`src/rtl/tawas_pkg.sv`:
```
// Shared Tawas types and widths.
// Used by the PC stack and its per-slice LIFO.
package tawas_pkg;

  localparam int TAWAS_PC_W   = 24;
  localparam int TAWAS_SLICES = 4;

  typedef logic [1:0]            slice_t;
  typedef logic [TAWAS_PC_W-1:0] pc_t;

endpackage

```
`src/rtl/tawas_pc_lifo.sv`:
```
// One slice's return-address LIFO.
// Error detection enabled by TAWAS_PC_STACK_ERR_EN.
module tawas_pc_lifo
  import tawas_pkg::*;
#(
  parameter int DEPTH = 8
) (
  input  logic clk,
  input  logic rst,
  input  logic push,
  input  logic pop,
  input  logic flush,
  input  pc_t  din,
  output pc_t  top,
  output logic empty,
  output logic full,
  output logic err
);

  localparam int AW = $clog2(DEPTH);
  localparam logic [AW:0] CNT_MAX = (AW+1)'(DEPTH);

  pc_t           mem [DEPTH];
  logic [AW-1:0] wp;
  logic [AW:0]   count;
  logic          err_q;

  logic [AW-1:0] wp_dec;
  logic          we;
  logic [AW-1:0] waddr;

  assign wp_dec = wp - 1'b1;
  assign empty  = (count == '0);
  assign full   = (count == CNT_MAX);
  assign top    = empty ? '0 : mem[wp_dec];

`ifdef TAWAS_PC_STACK_ERR_EN
  assign err = err_q;
`else
  assign err = 1'b0;
`endif

  always_comb begin
    we    = 1'b0;
    waddr = wp;
    if (!rst && !flush && push) begin
      if (pop && !empty) begin
        we    = 1'b1;
        waddr = wp_dec;
      end else begin
`ifdef TAWAS_PC_STACK_ERR_EN
        we = pop || !full;
`else
        we = 1'b1;
`endif
      end
    end
  end

  always_ff @(posedge clk) begin
    if (we) mem[waddr] <= din;
  end

  always_ff @(posedge clk) begin
    if (rst || flush) begin
      wp    <= '0;
      count <= '0;
      err_q <= 1'b0;
    end else if (push && pop) begin
      // replace-top keeps pointer; on empty it is a plain push
      if (empty) begin
        wp    <= wp + 1'b1;
        count <= count + 1'b1;
      end
    end else if (push) begin
`ifdef TAWAS_PC_STACK_ERR_EN
      if (full) begin
        err_q <= 1'b1;
      end else begin
        wp    <= wp + 1'b1;
        count <= count + 1'b1;
      end
`else
      wp <= wp + 1'b1;
      if (!full) count <= count + 1'b1;
`endif
    end else if (pop) begin
      if (!empty) begin
        wp    <= wp_dec;
        count <= count - 1'b1;
      end else begin
        err_q <= 1'b1;
      end
    end
  end

endmodule

```
`src/rtl/tawas_pc_stack.sv`:
```
// Per-slice hardware return-address stack.
// Optional error detection: TAWAS_PC_STACK_ERR_EN.
module tawas_pc_stack
  import tawas_pkg::*;
#(
  parameter int DEPTH = 8
) (
  input  logic                    clk,
  input  logic                    rst,
  input  logic [1:0]              slice,
  input  logic                    pc_store,
  input  logic [TAWAS_PC_W-1:0]   pc_out,
  input  logic                    pc_restore,
  output logic [TAWAS_PC_W-1:0]   pc_rtn,
  input  logic [TAWAS_SLICES-1:0] flush,
  output logic [TAWAS_SLICES-1:0] stack_empty,
  output logic [TAWAS_SLICES-1:0] stack_full,
  output logic [TAWAS_SLICES-1:0] stack_err
);

  logic [TAWAS_SLICES-1:0] push_v;
  logic [TAWAS_SLICES-1:0] pop_v;
  pc_t                     tops [TAWAS_SLICES];

  for (genvar i = 0; i < TAWAS_SLICES; i++) begin : g_slice
    assign push_v[i] = pc_store   && (slice == slice_t'(i));
    assign pop_v[i]  = pc_restore && (slice == slice_t'(i));

    tawas_pc_lifo #(
      .DEPTH (DEPTH)
    ) u_lifo (
      .clk   (clk),
      .rst   (rst),
      .push  (push_v[i]),
      .pop   (pop_v[i]),
      .flush (flush[i]),
      .din   (pc_out),
      .top   (tops[i]),
      .empty (stack_empty[i]),
      .full  (stack_full[i]),
      .err   (stack_err[i])
    );
  end

  assign pc_rtn = tops[slice];

endmodule

```
`config.mk`:
```
export PLATFORM = asap7
export DESIGN_NAME = tawas_pc_stack
export DESIGN_NICKNAME = d
export VERILOG_FILES = /design/src/rtl/tawas_pkg.sv /design/src/rtl/tawas_pc_lifo.sv /design/src/rtl/tawas_pc_stack.sv
export SDC_FILE = /design/constraint.sdc
export NUM_CORES = 1
export LEC_CHECK = 0
export BUFFER_PORTS_ARGS = -buffer_cell BUFx4_ASAP7_75t_R
export CORE_MARGIN = 1
export CORE_UTILIZATION = 57
export CORNER = TC
export DETAILED_ROUTE_END_ITERATION = 10
export PLACE_DENSITY = 0.79
export SYNTH_ARGS = -nofsm -noshare
export SYNTH_HDL_FRONTEND = slang
export SYNTH_SLANG_ARGS = --single-unit
```
`constraint.sdc`:
```
# times in ps, capacitances in fF
create_clock -name clk -period 390 [get_ports clk]
set_input_delay 97.5 -clock clk [delete_from_list [all_inputs] [get_ports clk]]
set_output_delay 97.5 -clock clk [all_outputs]
set_load 5 [all_outputs]
```
==> impl_metrics.json, run 1 <==
{
  "clk_transition_reported_paths_ps": 18,
  "timing.hold.ws_ps": 49.6,
  "clock_sinks": 796,
  "combinational_family_with_the_most_area_after_synthesis": "compound AO/OA/AOI/OAI gates",
  "fp.dieW_um": 32.7,
  "finalWirelength_mm": 13.1,
  "place.detailed.hpwl_mm": 8.82,
  "crit_end": "pc_rtn[20]",
  "chipHeight_um": 32.7,
  "fp.dieArea_um2": 1070,
  "slew_margin_rel": 0.598,
  "syn-cell-area_um2": 539,
  "rsz0062_at_grt": "true",
  "first_iter_violations": 797,
  "worstReg2RegEnd": "g_slice[0].u_lifo.mem[2][11]",
  "synthSimpleGateAreaFrac": 0.213,
  "worst_path_max_delay_cell": "DFFHQNx2_ASAP7_75t_R",
  "grt_max_degree": 39,
  "static-leakage-power_nw": 670,
  "run_status": "finished with violations",
  "worst_path_max_fanout": 6,
  "cts-buffers-inserted": 42,
  "diodes": 0,
  "synth_cells": 3924,
  "cts.root.buffer_cell": "BUFx8_ASAP7_75t_R",
  "routed_wire_length_per_instance_um": 3.00,
  "area_growth_pct": 9.33,
  "critical_path_class": "flop to primary output",
  "postSynth.topFlopCell": "DFFHQNx1_ASAP7_75t_R",
  "area_contributors_post_synth": "DFFHQNx1_ASAP7_75t_R, OA21x2_ASAP7_75t_R, NAND2x1_ASAP7_75t_R, AO21x1_ASAP7_75t_R, NOR2x1_ASAP7_75t_R",
  "area_fraction_of_the_dominant_cell_type_after_synthesis": 0.431,
  "syn-mean-instance-area_um2": 0.137,
  "synth_top_cell_by_area": "DFFHQNx1_ASAP7_75t_R",
  "failed_checks": "setup timing",
  "fill_cells": 4485,
  "powerDensity_nw_per_um2": 8990,
  "share_of_layout_cells_above_drive_strength_1": 0.424,
  "post_synth_most_frequent_cells": "DFFHQNx1_ASAP7_75t_R, NAND2x1_ASAP7_75t_R, OA21x2_ASAP7_75t_R",
  "irDropWorstVdd_mv": 4.68,
  "yosys_warnings": 1,
  "cts_tree": "done",
  "fin_total_pwr_mw": 5.29,
  "cpMostUsedCell": "BUFx6f_ASAP7_75t_R",
  "arrival_ps": 428,
  "initial_utilization": 0.575,
  "finalHoldViolCount": 0,
  "worst_r2r_startpoint": "g_slice[0].u_lifo.count[3]",
  "tightest_slew_ps": 129,
  "timing.critical_path.depth": 9,
  "crit_path_start": "g_slice[0].u_lifo.wp[1]",
  "place_congestion": 0.604,
  "cts.path.max_buffers": 3,
  "setup_viol_count_final": 24,
  "async_reset_ff_frac": 0,
  "synthDistinctLibCells": 43,
  "final_cell_count_no_fill": 4361,
  "placementRows": 113,
  "drv_cap": 0,
  "port_buffers": 65,
  "pre_cts_setup_slack_ps": -43.5,
  "min-delay-path-class": "input port to flop",
  "crit_path_end_kind": "primary output",
  "clk-insertion-delay-late_ps": 102,
  "antenna_violating_nets_post_route": 0,
  "slowest_delay_ps": 82,
  "timing.critical_path.buf_inv": 3,
  "grt_util_m2": 0.354,
  "finalNetCount": 4079,
  "final.setup_skew_ps": 12.5,
  "placement_stage_cell_area_um2": 560,
  "dpl.cell_count": 4245,
  "ioPinCount": 70,
  "fin_crit_sh": 1.35,
  "post_drt_via_cell_ratio": 8.58,
  "vias_in_the_first_global_route": 32000,
  "ys_seq_elements": 796,
  "finalWorstSetupSlack_ps": -135,
  "dr_total_vias": 37400,
  "critical-path-top-delay-family": "compound AO/OA/AOI/OAI gates",
  "utilization": 0.629,
  "slack_of_the_worst_reg_to_reg_path_ps": 21,
  "m3_usage": 0.285,
  "slew_violations": 0,
  "core_region_area_um2": 936,
  "synth_fa_ha_area_frac": 0,
  "grt_util_all_layers": 0.142,
  "finalCriticalPeriod_ps": 525,
  "detailedRoute.firstPassIterationCount": 4,
  "global_route.overflow_total": 0,
  "synth-compound-area-share": 0.279,
  "fin_setup_tns_ps": -3041,
  "grt.m4_usage": 0.0320,
  "timing.reg2reg.worst_path_depth": 8,
  "post-route-cell-area_um2": 589,
  "grt_first_pass_wirelength_mm": 19.1,
  "synthMostInstantiatedCell": "DFFHQNx1_ASAP7_75t_R",
  "drt_drc_violations_left": 0,
  "path_cells": "BUFx6f, BUFx6f, AND2x2, AO21x1, OA22x2, AO32x1, OAI22x1, OR3x1, BUFx6f",
  "global_route.peak_usage_layer": "M2",
  "post_synthesis_sequential_area_ratio": 0.431,
  "cts_htree_levels": 2,
  "cp-start-kind": "flop",
  "cp.required_ps": 293,
  "clock.fmax_mhz": 1900,
  "synthXorXnorAreaFrac": 0.00904
}
## registers in the layout, indices dropped and copies added, names as in the netlist
| signal | count |
|---|---|
| g_slice.u_lifo.mem | 768 |
| g_slice.u_lifo.wp | 12 |
| g_slice.u_lifo.count | 16 |
## worst min path at each step
stage | startpoint | endpoint | slack, ps | depth (start not counted)
2_1_floorplan | g_slice[1].u_lifo.mem[4][23] | g_slice[1].u_lifo.mem[4][23] | 50 | 1
3_3_place_gp | g_slice[1].u_lifo.mem[4][23] | g_slice[1].u_lifo.mem[4][23] | 51 | 1
3_5_place_dp | g_slice[1].u_lifo.mem[4][23] | g_slice[1].u_lifo.mem[4][23] | 53 | 1
4_1_cts | flush[3] | g_slice[3].u_lifo.wp[2] | 42 | 3
5_1_grt | flush[3] | g_slice[3].u_lifo.wp[2] | 43 | 3
6_report | flush[3] | g_slice[3].u_lifo.wp[2] | 50 | 3
## power by group
group          total, mW  internal, mW  switching [mW]
Clock               1.87          1.00           0.867
Combinational      0.721         0.412           0.308
Sequential          2.70          2.62          0.0885
Total               5.29          4.03            1.26
## worst min-delay path, stage by stage
cell,delay (ps)
BUFx4_ASAP7_75t_R,21
NOR2x1_ASAP7_75t_R,22
AND3x1_ASAP7_75t_R,22
## logic make-up after synthesis
logic type	after synthesis
buffers and inverters	433
AOI/OAI and AO/OA	1383
xor gates and xnor gates	30
DFF	796
and+or+nand+nor	1281
other	1
## routing by layer
metal | wire, um | vias to the layer above
M7 | 0 | -
M6 | 13 | 0
M5 | 256 | 3
M4 | 1820 | 188
M3 | 6260 | 2792
M2 | 4750 | 20700
M1 | - | 13700
## cells in the final DEF (no fill, tap or decap), types with 9 or more instances in the layout
cell type             count
OA22x2_ASAP7_75t_R      131
AND2x4_ASAP7_75t_R       22
OR2x2_ASAP7_75t_R        22
AO21x2_ASAP7_75t_R       73
NOR2x1_ASAP7_75t_R      269
AOI211x1_ASAP7_75t_R      9
INVx1_ASAP7_75t_R        28
OA21x2_ASAP7_75t_R      563
OA222x2_ASAP7_75t_R      85
OAI21x1_ASAP7_75t_R      21
BUFx3_ASAP7_75t_R       250
AND4x1_ASAP7_75t_R       11
AND3x1_ASAP7_75t_R      101
AO21x1_ASAP7_75t_R      407
NAND3x1_ASAP7_75t_R      11
OR3x1_ASAP7_75t_R        45
OA211x2_ASAP7_75t_R      17
NAND2x1_ASAP7_75t_R     552
BUFx12f_ASAP7_75t_R      11
XNOR2x2_ASAP7_75t_R      23
NAND2x2_ASAP7_75t_R      13
AO221x1_ASAP7_75t_R      13
BUFx16f_ASAP7_75t_R      38
BUFx4f_ASAP7_75t_R       17
BUFx4_ASAP7_75t_R        43
BUFx6f_ASAP7_75t_R      148
DFFHQNx1_ASAP7_75t_R    789
AND2x2_ASAP7_75t_R      189
OAI22x1_ASAP7_75t_R      13
AOI21x1_ASAP7_75t_R      11
AO32x1_ASAP7_75t_R       31
OR4x1_ASAP7_75t_R        10
BUFx10_ASAP7_75t_R       12
## cell type report
class / instances / area, um2 / share of cell area
sequential: 796 / 232 / 0.394
multi-input combinational: 2694 / 274 / 0.465
inverter: 37 / 1.87 / 0.00317
clock inverter: 10 / 0.991 / 0.00168
tap: 283 / 8.25 / 0.0140
timing repair buffer: 470 / 53.5 / 0.0908
clock buffer: 67 / 18.3 / 0.0310
tie: 4 / 0.175 / 0.000297
## timing repair
| action | CTS | global route |
|---|---|---|
| gates resized for setup | 134 | 24 |
| pin swaps | 45 | 27 |
| cloned | 8 | 1 |
| hold buffers | 0 | 0 |
| setup buffers | 24 | 6 |
| setup endpoints to repair | 24 | 24 |
Power figures use the tool's default switching activity.
==> run 2, diff against run 1 <==
--- a/config.mk
+++ b/config.mk
@@ -5,12 +5,14 @@
 export SDC_FILE = /design/constraint.sdc
 export NUM_CORES = 1
 export LEC_CHECK = 0
+export ABC_AREA = 1
 export BUFFER_PORTS_ARGS = -buffer_cell BUFx4_ASAP7_75t_R
 export CORE_MARGIN = 1
-export CORE_UTILIZATION = 57
+export CORE_UTILIZATION = 58
 export CORNER = TC
 export DETAILED_ROUTE_END_ITERATION = 10
-export PLACE_DENSITY = 0.79
+export PLACE_DENSITY_LB_ADDON = 0.1
+export SKIP_LAST_GASP = 1
 export SYNTH_ARGS = -nofsm -noshare
 export SYNTH_HDL_FRONTEND = slang
 export SYNTH_SLANG_ARGS = --single-unit
==> run 2 against run 1 <==
The flow still finishes with violations (setup timing). Via count up 42%. Clock-buffer cell count grew 13. Sequential cell count stayed put. Die area rose by 35%. Critical path depth rose by 2. Area after synthesis is 40% higher. Final cell count increased by 50%. Clock power increased by 11%. First-iteration DRC count down 8.0%. Highest routed layer unchanged.
==> impl_metrics.json, run 2 <==
{
  "fin_total_pwr_mw": 5.66,
  "irDropWorstVdd_mv": 4.37,
  "fin_crit_sh": 1.37,
  "worst_r2r_startpoint": "g_slice[3].u_lifo.wp[1]",
  "min_path_cells": 4,
  "max_flop_register": "g_slice.u_lifo.mem",
  "timing.reg2reg.worst_path_depth": 14,
  "place.detailed.hpwl_mm": 13.4,
  "postSynth.topFlopCell": "DFFHQNx1_ASAP7_75t_R",
  "diodes": 0,
  "finalCriticalPeriod_ps": 534,
  "max_ffs_per_register": 768,
  "cts_htree_levels": 2,
  "clock.fmax_mhz": 1870,
  "dr_total_vias": 53100,
  "powerDensity_nw_per_um2": 6760,
  "cp-start-kind": "flop",
  "drv_cap": 0,
  "vias_in_the_first_global_route": 45900,
  "clock_power_share": 0.366,
  "dr_wl_m4_mm": 2.33,
  "detailedRoute.firstPassIterationCount": 6,
  "area_fraction_of_the_dominant_cell_type_after_synthesis": 0.309,
  "run_status": "finished with violations",
  "cts_tree": "done",
  "port_buffers": 65,
  "pre_cts_setup_slack_ps": -72.0,
  "routed_wire_length_per_instance_um": 3.02,
  "area_growth_pct": 11.4,
  "switching_power_mw": 1.56,
  "core_region_area_um2": 1290,
  "cp.required_ps": 293,
  "layout_top_registers": "g_slice.u_lifo.mem (768), g_slice.u_lifo.count (16), g_slice.u_lifo.wp (12)",
  "critical-path-top-delay-family": "simple AND/OR/NAND/NOR gates",
  "placementRows": 133,
  "cts-buffers-inserted": 46,
  "final_cell_mix": "NAND2x1_ASAP7_75t_R, OAI21x1_ASAP7_75t_R, INVx1_ASAP7_75t_R, NAND3x1_ASAP7_75t_R, DFFHQNx1_ASAP7_75t_R",
  "cell_int_power_mw": 4.10,
  "worstReg2RegEnd": "g_slice[3].u_lifo.mem[4][21]",
  "tightest_slew_ps": 254,
  "first_iter_violations": 733,
  "slew_violations": 0,
  "finalWirelength_mm": 19.7,
  "cts.path.max_buffers": 3,
  "global_route.overflow_total": 0,
  "chipHeight_um": 38.0,
  "timing.critical_path.buf_inv": 5,
  "min-delay-path-class": "input port to flop",
  "area_contributors_post_synth": "DFFHQNx1_ASAP7_75t_R, NAND3x1_ASAP7_75t_R, OAI21x1_ASAP7_75t_R, NAND2x1_ASAP7_75t_R, INVx1_ASAP7_75t_R",
  "cts.root.buffer_cell": "BUFx8_ASAP7_75t_R",
  "syn-mean-instance-area_um2": 0.128,
  "place_congestion": 0.597,
  "clk-insertion-delay-late_ps": 108,
  "ioPinCount": 70,
  "slowest_delay_ps": 78,
  "hold_path.startpoint": "flush[1]",
  "synth_cells": 5866,
  "route.m3.wl_mm": 9.86,
  "clk_transition_reported_paths_ps": 17,
  "critical_path_class": "flop to primary output",
  "grt_first_pass_wirelength_mm": 28.3,
  "placement_stage_cell_area_um2": 795,
  "initial_utilization": 0.582,
  "worst_path_max_delay_cell": "DFFHQNx2_ASAP7_75t_R",
  "clock_sinks": 796,
  "static-leakage-power_nw": 873,
  "drt_drc_violations_left": 0,
  "path_cells": "BUFx6f, INVx3, BUFx12f, BUFx6f, AOI22x1, NAND2x1, AND4x1, NOR2x1, NOR2x1, NAND2x2, BUFx6f",
  "p_comb_frac": 0.160,
  "syn-cell-area_um2": 751,
  "grt_max_degree": 35,
  "final.setup_skew_ps": 10.9,
  "mostFrequentLayoutCell": "NAND2x1_ASAP7_75t_R",
  "finalNetCount": 6185,
  "power.share.switching": 0.275,
  "fp.dieW_um": 38.0,
  "failed_checks": "setup timing",
  "yosys_warnings": 1,
  "async_reset_ff_frac": 0,
  "finalHoldViolCount": 0,
  "synthMostInstantiatedCell": "NAND2x1_ASAP7_75t_R",
  "post_drt_via_cell_ratio": 8.14,
  "crit_path_end_kind": "primary output",
  "share_of_layout_cells_above_drive_strength_1": 0.202,
  "finalWorstSetupSlack_ps": -144,
  "synthDistinctLibCells": 40,
  "ys_seq_elements": 796,
  "utilization": 0.648,
  "rsz0062_at_grt": "true",
  "post_synthesis_sequential_area_ratio": 0.309,
  "hold_end": "g_slice[1].u_lifo.wp[2]",
  "cpMostUsedCell": "BUFx6f_ASAP7_75t_R",
  "worst_path_max_fanout": 13,
  "post-route-cell-area_um2": 837,
  "slew_margin_rel": 0.206,
  "wl_m2_mm": 7.29,
  "sequentialPowerShare": 0.474,
  "setup_viol_count_final": 292,
  "arrival_ps": 436,
  "slack_of_the_worst_reg_to_reg_path_ps": -23,
  "synth_top_cell_by_area": "DFFHQNx1_ASAP7_75t_R",
  "antenna_violating_nets_post_route": 0,
  "fp.dieArea_um2": 1440,
  "post_synth_most_frequent_cells": "NAND2x1_ASAP7_75t_R, OAI21x1_ASAP7_75t_R, INVx1_ASAP7_75t_R",
  "grt_util_all_layers": 0.159
}
-- run 2: logic make-up (layout without fill, tap and decap cells) --
kind of cell | Yosys count | count (layout) | synth area share
XOR/XNOR | 26 | 26 | 0.00555
flip-flops | 796 | 796 | 0.309
other | 1 | 4 | 0.0000582
AO/OA/AOI/OAI | 1482 | 1482 | 0.232
buffers and inverters | 1394 | 1714 | 0.118
AND/OR/NAND/NOR | 2167 | 2167 | 0.336
-- run 2: metrics by stage --
stage	TNS (ps)	hold slack, ps	std cells
3_3_place_gp	-26758	60.8	6325
5_1_grt	-9361	38.8	6522
4_1_cts	-3567	38.3	6475
2_1_floorplan	0	59.6	5869
3_5_place_dp	-28387	61.1	6325
6_report	-6127	47.3	6522
-- run 2: layout make-up --
type | instances | area, um2
clock buffer | 80 | 21.2
clock inverter | 6 | 0.481
fill | 6797 | 454
inverter | 843 | 38.1
multi-input combinational | 3675 | 434
sequential | 796 | 232
tap | 333 | 9.71
tie | 4 | 0.175
timing repair buffer | 785 | 101
-- run 2: power by group through the flow --
stage,clock [mW],combinational [mW],sequential (mW)
floorplan,0,0.672,2.76
global placement,0,0.851,2.77
detailed placement,0,0.856,2.77
CTS,2.07,0.886,2.69
global route,2.14,0.935,2.68
finish,2.07,0.903,2.68
-- run 2: metal layers --
metal,up-vias,share of wire,GRT usage
M6,0,0.00020,0
M4,212,0.12,0.0371
M5,2,0.012,0.0146
M3,3272,0.50,0.332
M1,19400,-,-
M7,-,0,0
M2,30200,0.37,0.388
-- run 2: worst max path at each step --
stage / start / slack (ps) / depth (start not counted) / to
5_1_grt: g_slice[0].u_lifo.wp[1] / -159 / 11 / pc_rtn[6]
6_report: g_slice[0].u_lifo.wp[1] / -144 / 11 / pc_rtn[6]
4_1_cts: g_slice[0].u_lifo.wp[1] / -149 / 11 / pc_rtn[21]
2_1_floorplan: g_slice[2].u_lifo.wp[1] / 0.2 / 10 / pc_rtn[22]
3_5_place_dp: slice[0] / -72 / 10 / pc_rtn[15]
3_3_place_gp: slice[0] / -72 / 10 / pc_rtn[15]
-- run 2: repair_timing --
item,CTS,global route
setup endpoints to repair,218,616
gates cloned,8,15
pin swaps,81,70
hold buffers,0,0
setup buffers,57,33
gates resized for setup,128,70
-- run 2: worst reg2reg max path: stages (launching register included) --
cell and delay (ps):
DFFHQNx2_ASAP7_75t_R 79, NAND2x2_ASAP7_75t_R 31, BUFx6f_ASAP7_75t_R 25, XOR2x2_ASAP7_75t_R 33
BUFx6f_ASAP7_75t_R 26, BUFx6f_ASAP7_75t_R 25, BUFx4f_ASAP7_75t_R 21, NAND3x2_ASAP7_75t_R 16
NAND2x2_ASAP7_75t_R 18, BUFx3_ASAP7_75t_R 25, NAND2x2_ASAP7_75t_R 22, BUFx3_ASAP7_75t_R 28
BUFx12f_ASAP7_75t_R 18, OAI21x1_ASAP7_75t_R 20, NAND2x1_ASAP7_75t_R 14
==> run 3, diff against run 2 <==
--- a/config.mk
+++ b/config.mk
@@ -8,9 +8,10 @@
 export ABC_AREA = 1
 export BUFFER_PORTS_ARGS = -buffer_cell BUFx4_ASAP7_75t_R
 export CORE_MARGIN = 1
-export CORE_UTILIZATION = 58
+export CORE_UTILIZATION = 50
 export CORNER = TC
 export DETAILED_ROUTE_END_ITERATION = 10
+export GPL_TIMING_DRIVEN = 1
 export PLACE_DENSITY_LB_ADDON = 0.1
 export SKIP_LAST_GASP = 1
 export SYNTH_ARGS = -nofsm -noshare
==> run 3 against run 2 <==
The flow still finishes with violations (setup timing). Non-clock buffer count grew 42. Sequential share of layout area shrank 0.22 points. Die area grew 15%. Power shrank 0.88%. Sequential cell count is the same. Critical endpoint is now pc_rtn[14].
==> impl_metrics.json, run 3 (synthesis results as in run 2) <==
{
  "run_status": "finished with violations",
  "failed_checks": "setup timing",
  "cts.root.buffer_cell": "BUFx8_ASAP7_75t_R",
  "fp.dieW_um": 40.8,
  "worst_path_max_delay_cell": "DFFHQNx1_ASAP7_75t_R",
  "slowest_delay_ps": 68,
  "critical-path-top-delay-family": "simple AND/OR/NAND/NOR gates",
  "fill_cells": 7852,
  "grt_first_pass_wirelength_mm": 29.4,
  "first_iter_violations": 834,
  "min_path_cells": 4,
  "powerDensity_nw_per_um2": 6650,
  "timing.critical_path.buf_inv": 5,
  "cp.required_ps": 293,
  "initial_utilization": 0.503,
  "cts-buffers-inserted": 48,
  "layout_top_registers": "g_slice.u_lifo.mem (768), g_slice.u_lifo.count (16), g_slice.u_lifo.wp (12)",
  "ioPinCount": 70,
  "chipHeight_um": 40.8,
  "max_flop_register": "g_slice.u_lifo.mem",
  "slew_margin_rel": 0.175,
  "dr_wl_m4_mm": 1.84,
  "post-route-cell-area_um2": 843,
  "path_cells": "BUFx3, NOR2x2, BUFx6f, NOR2x2, INVx4, BUFx6f, AOI221x1, NOR2x1, NOR2x1, NAND2x2, BUFx4f",
  "grt_util_all_layers": 0.146,
  "crit_path_end_kind": "primary output",
  "clock_sinks": 796,
  "route.m3.wl_mm": 10.3,
  "fp.dieArea_um2": 1660,
  "min-delay-path-class": "input port to flop",
  "detailedRoute.firstPassIterationCount": 4,
  "rsz0062_at_grt": "true",
  "cp-start-kind": "flop",
  "diodes": 0,
  "core_region_area_um2": 1490,
  "max_ffs_per_register": 768,
  "dr_total_vias": 52600,
  "finalHoldViolCount": 0,
  "placement_stage_cell_area_um2": 799,
  "final.setup_skew_ps": 10.8,
  "tightest_slew_ps": 264,
  "fin_crit_sh": 1.40,
  "static-leakage-power_nw": 886,
  "cts_htree_levels": 2,
  "vias_in_the_first_global_route": 45800,
  "finalWorstSetupSlack_ps": -156,
  "clock.fmax_mhz": 1830,
  "port_buffers": 65,
  "finalWirelength_mm": 20.6,
  "fin_setup_tns_ps": -4568,
  "placementRows": 143,
  "finalNetCount": 6229,
  "slew_violations": 0,
  "clk_transition_reported_paths_ps": 17,
  "global_route.overflow_total": 0,
  "post_drt_via_cell_ratio": 7.98,
  "critical_path_class": "flop to primary output",
  "place_congestion": 0.600,
  "mostFrequentLayoutCell": "NAND2x1_ASAP7_75t_R",
  "cts.path.max_buffers": 3,
  "clk-insertion-delay-late_ps": 108,
  "setup_viol_count_final": 186,
  "cts_tree": "done",
  "wl_m2_mm": 8.18,
  "grt_max_degree": 44,
  "final_cell_mix": "NAND2x1_ASAP7_75t_R, OAI21x1_ASAP7_75t_R, INVx1_ASAP7_75t_R, DFFHQNx1_ASAP7_75t_R, NAND3x1_ASAP7_75t_R",
  "worst_path_max_fanout": 5,
  "area_growth_pct": 12.3,
  "final_cell_count_no_fill": 6590,
  "drv_cap": 0,
  "irDropWorstVdd_mv": 3.61,
  "antenna_violating_nets_post_route": 0,
  "dpl.cell_count": 6398,
  "timing.reg2reg.worst_path_depth": 11,
  "arrival_ps": 449,
  "finalCriticalPeriod_ps": 546,
  "routed_wire_length_per_instance_um": 3.12,
  "place.detailed.hpwl_mm": 14.3,
  "share_of_layout_cells_above_drive_strength_1": 0.209,
  "drt_drc_violations_left": 0,
  "timing.critical_path.depth": 11,
  "utilization": 0.564
}
[run 3: worst paths after layout]
kind | startpoint | to | slack (ps)
setup / recovery | g_slice[1].u_lifo.wp[1] | pc_rtn[14] | -156
hold / removal | flush[1] | g_slice[1].u_lifo.wp[2] | 46
setup reg to reg | g_slice[1].u_lifo.wp[0] | g_slice[1].u_lifo.mem[7][8] | -18
hold reg to reg | g_slice[1].u_lifo.mem[2][13] | g_slice[1].u_lifo.mem[2][13] | 60
[run 3: tightest hold or removal path: stages]
cell and delay [ps]:
BUFx4_ASAP7_75t_R 20, NOR2x2_ASAP7_75t_R 10, BUFx3_ASAP7_75t_R 21, AND3x1_ASAP7_75t_R 17
[run 3: routing by layer]
metal  vias up  track usage  part of all wire
M2       30200        0.356              0.40
M7           -            0          0.000049
M5           2       0.0132             0.011
M3        2714        0.308              0.50
M6           2            0                 0
M4         159       0.0262             0.089
M1       19500            -                 -
[run 3: repair_timing]
action                                  in CTS  in global routing
cloned                                      25                  7
pin swaps                                  107                103
endpoints found under the setup margin     206                447
hold endpoints to repair                     0                  0
hold buffers                                 0                  0
resized for setup                          178                 73
setup buffers                               64                 18
[run 3: final cells by class]
class	instances	area, um2	share of cell area
inverter	843	38.1	0.0452
clock inverter	12	1.28	0.00152
multi-input combinational	3675	435	0.516
timing repair buffer	827	107	0.126
sequential	796	232	0.275
tie	4	0.175	0.000207
clock buffer	75	19.5	0.0232
tap	358	10.4	0.0124
[run 3: power breakdown]
part	internal (mW)	switching, mW
sequential	2.61	0.0685
combinational	0.348	0.577
clock	1.06	0.941
total	4.02	1.59
[run 3: per-stage QoR]
step           setup WS, ps  power [mW]  hold WS, ps
2_1_floorplan         0.207        3.43         59.6
3_3_place_gp          -71.4        3.64         60.5
3_5_place_dp          -72.9        3.64         61.2
4_1_cts                -162        5.60         34.7
5_1_grt                -169        5.71         37.9
6_report               -156        5.61         45.9
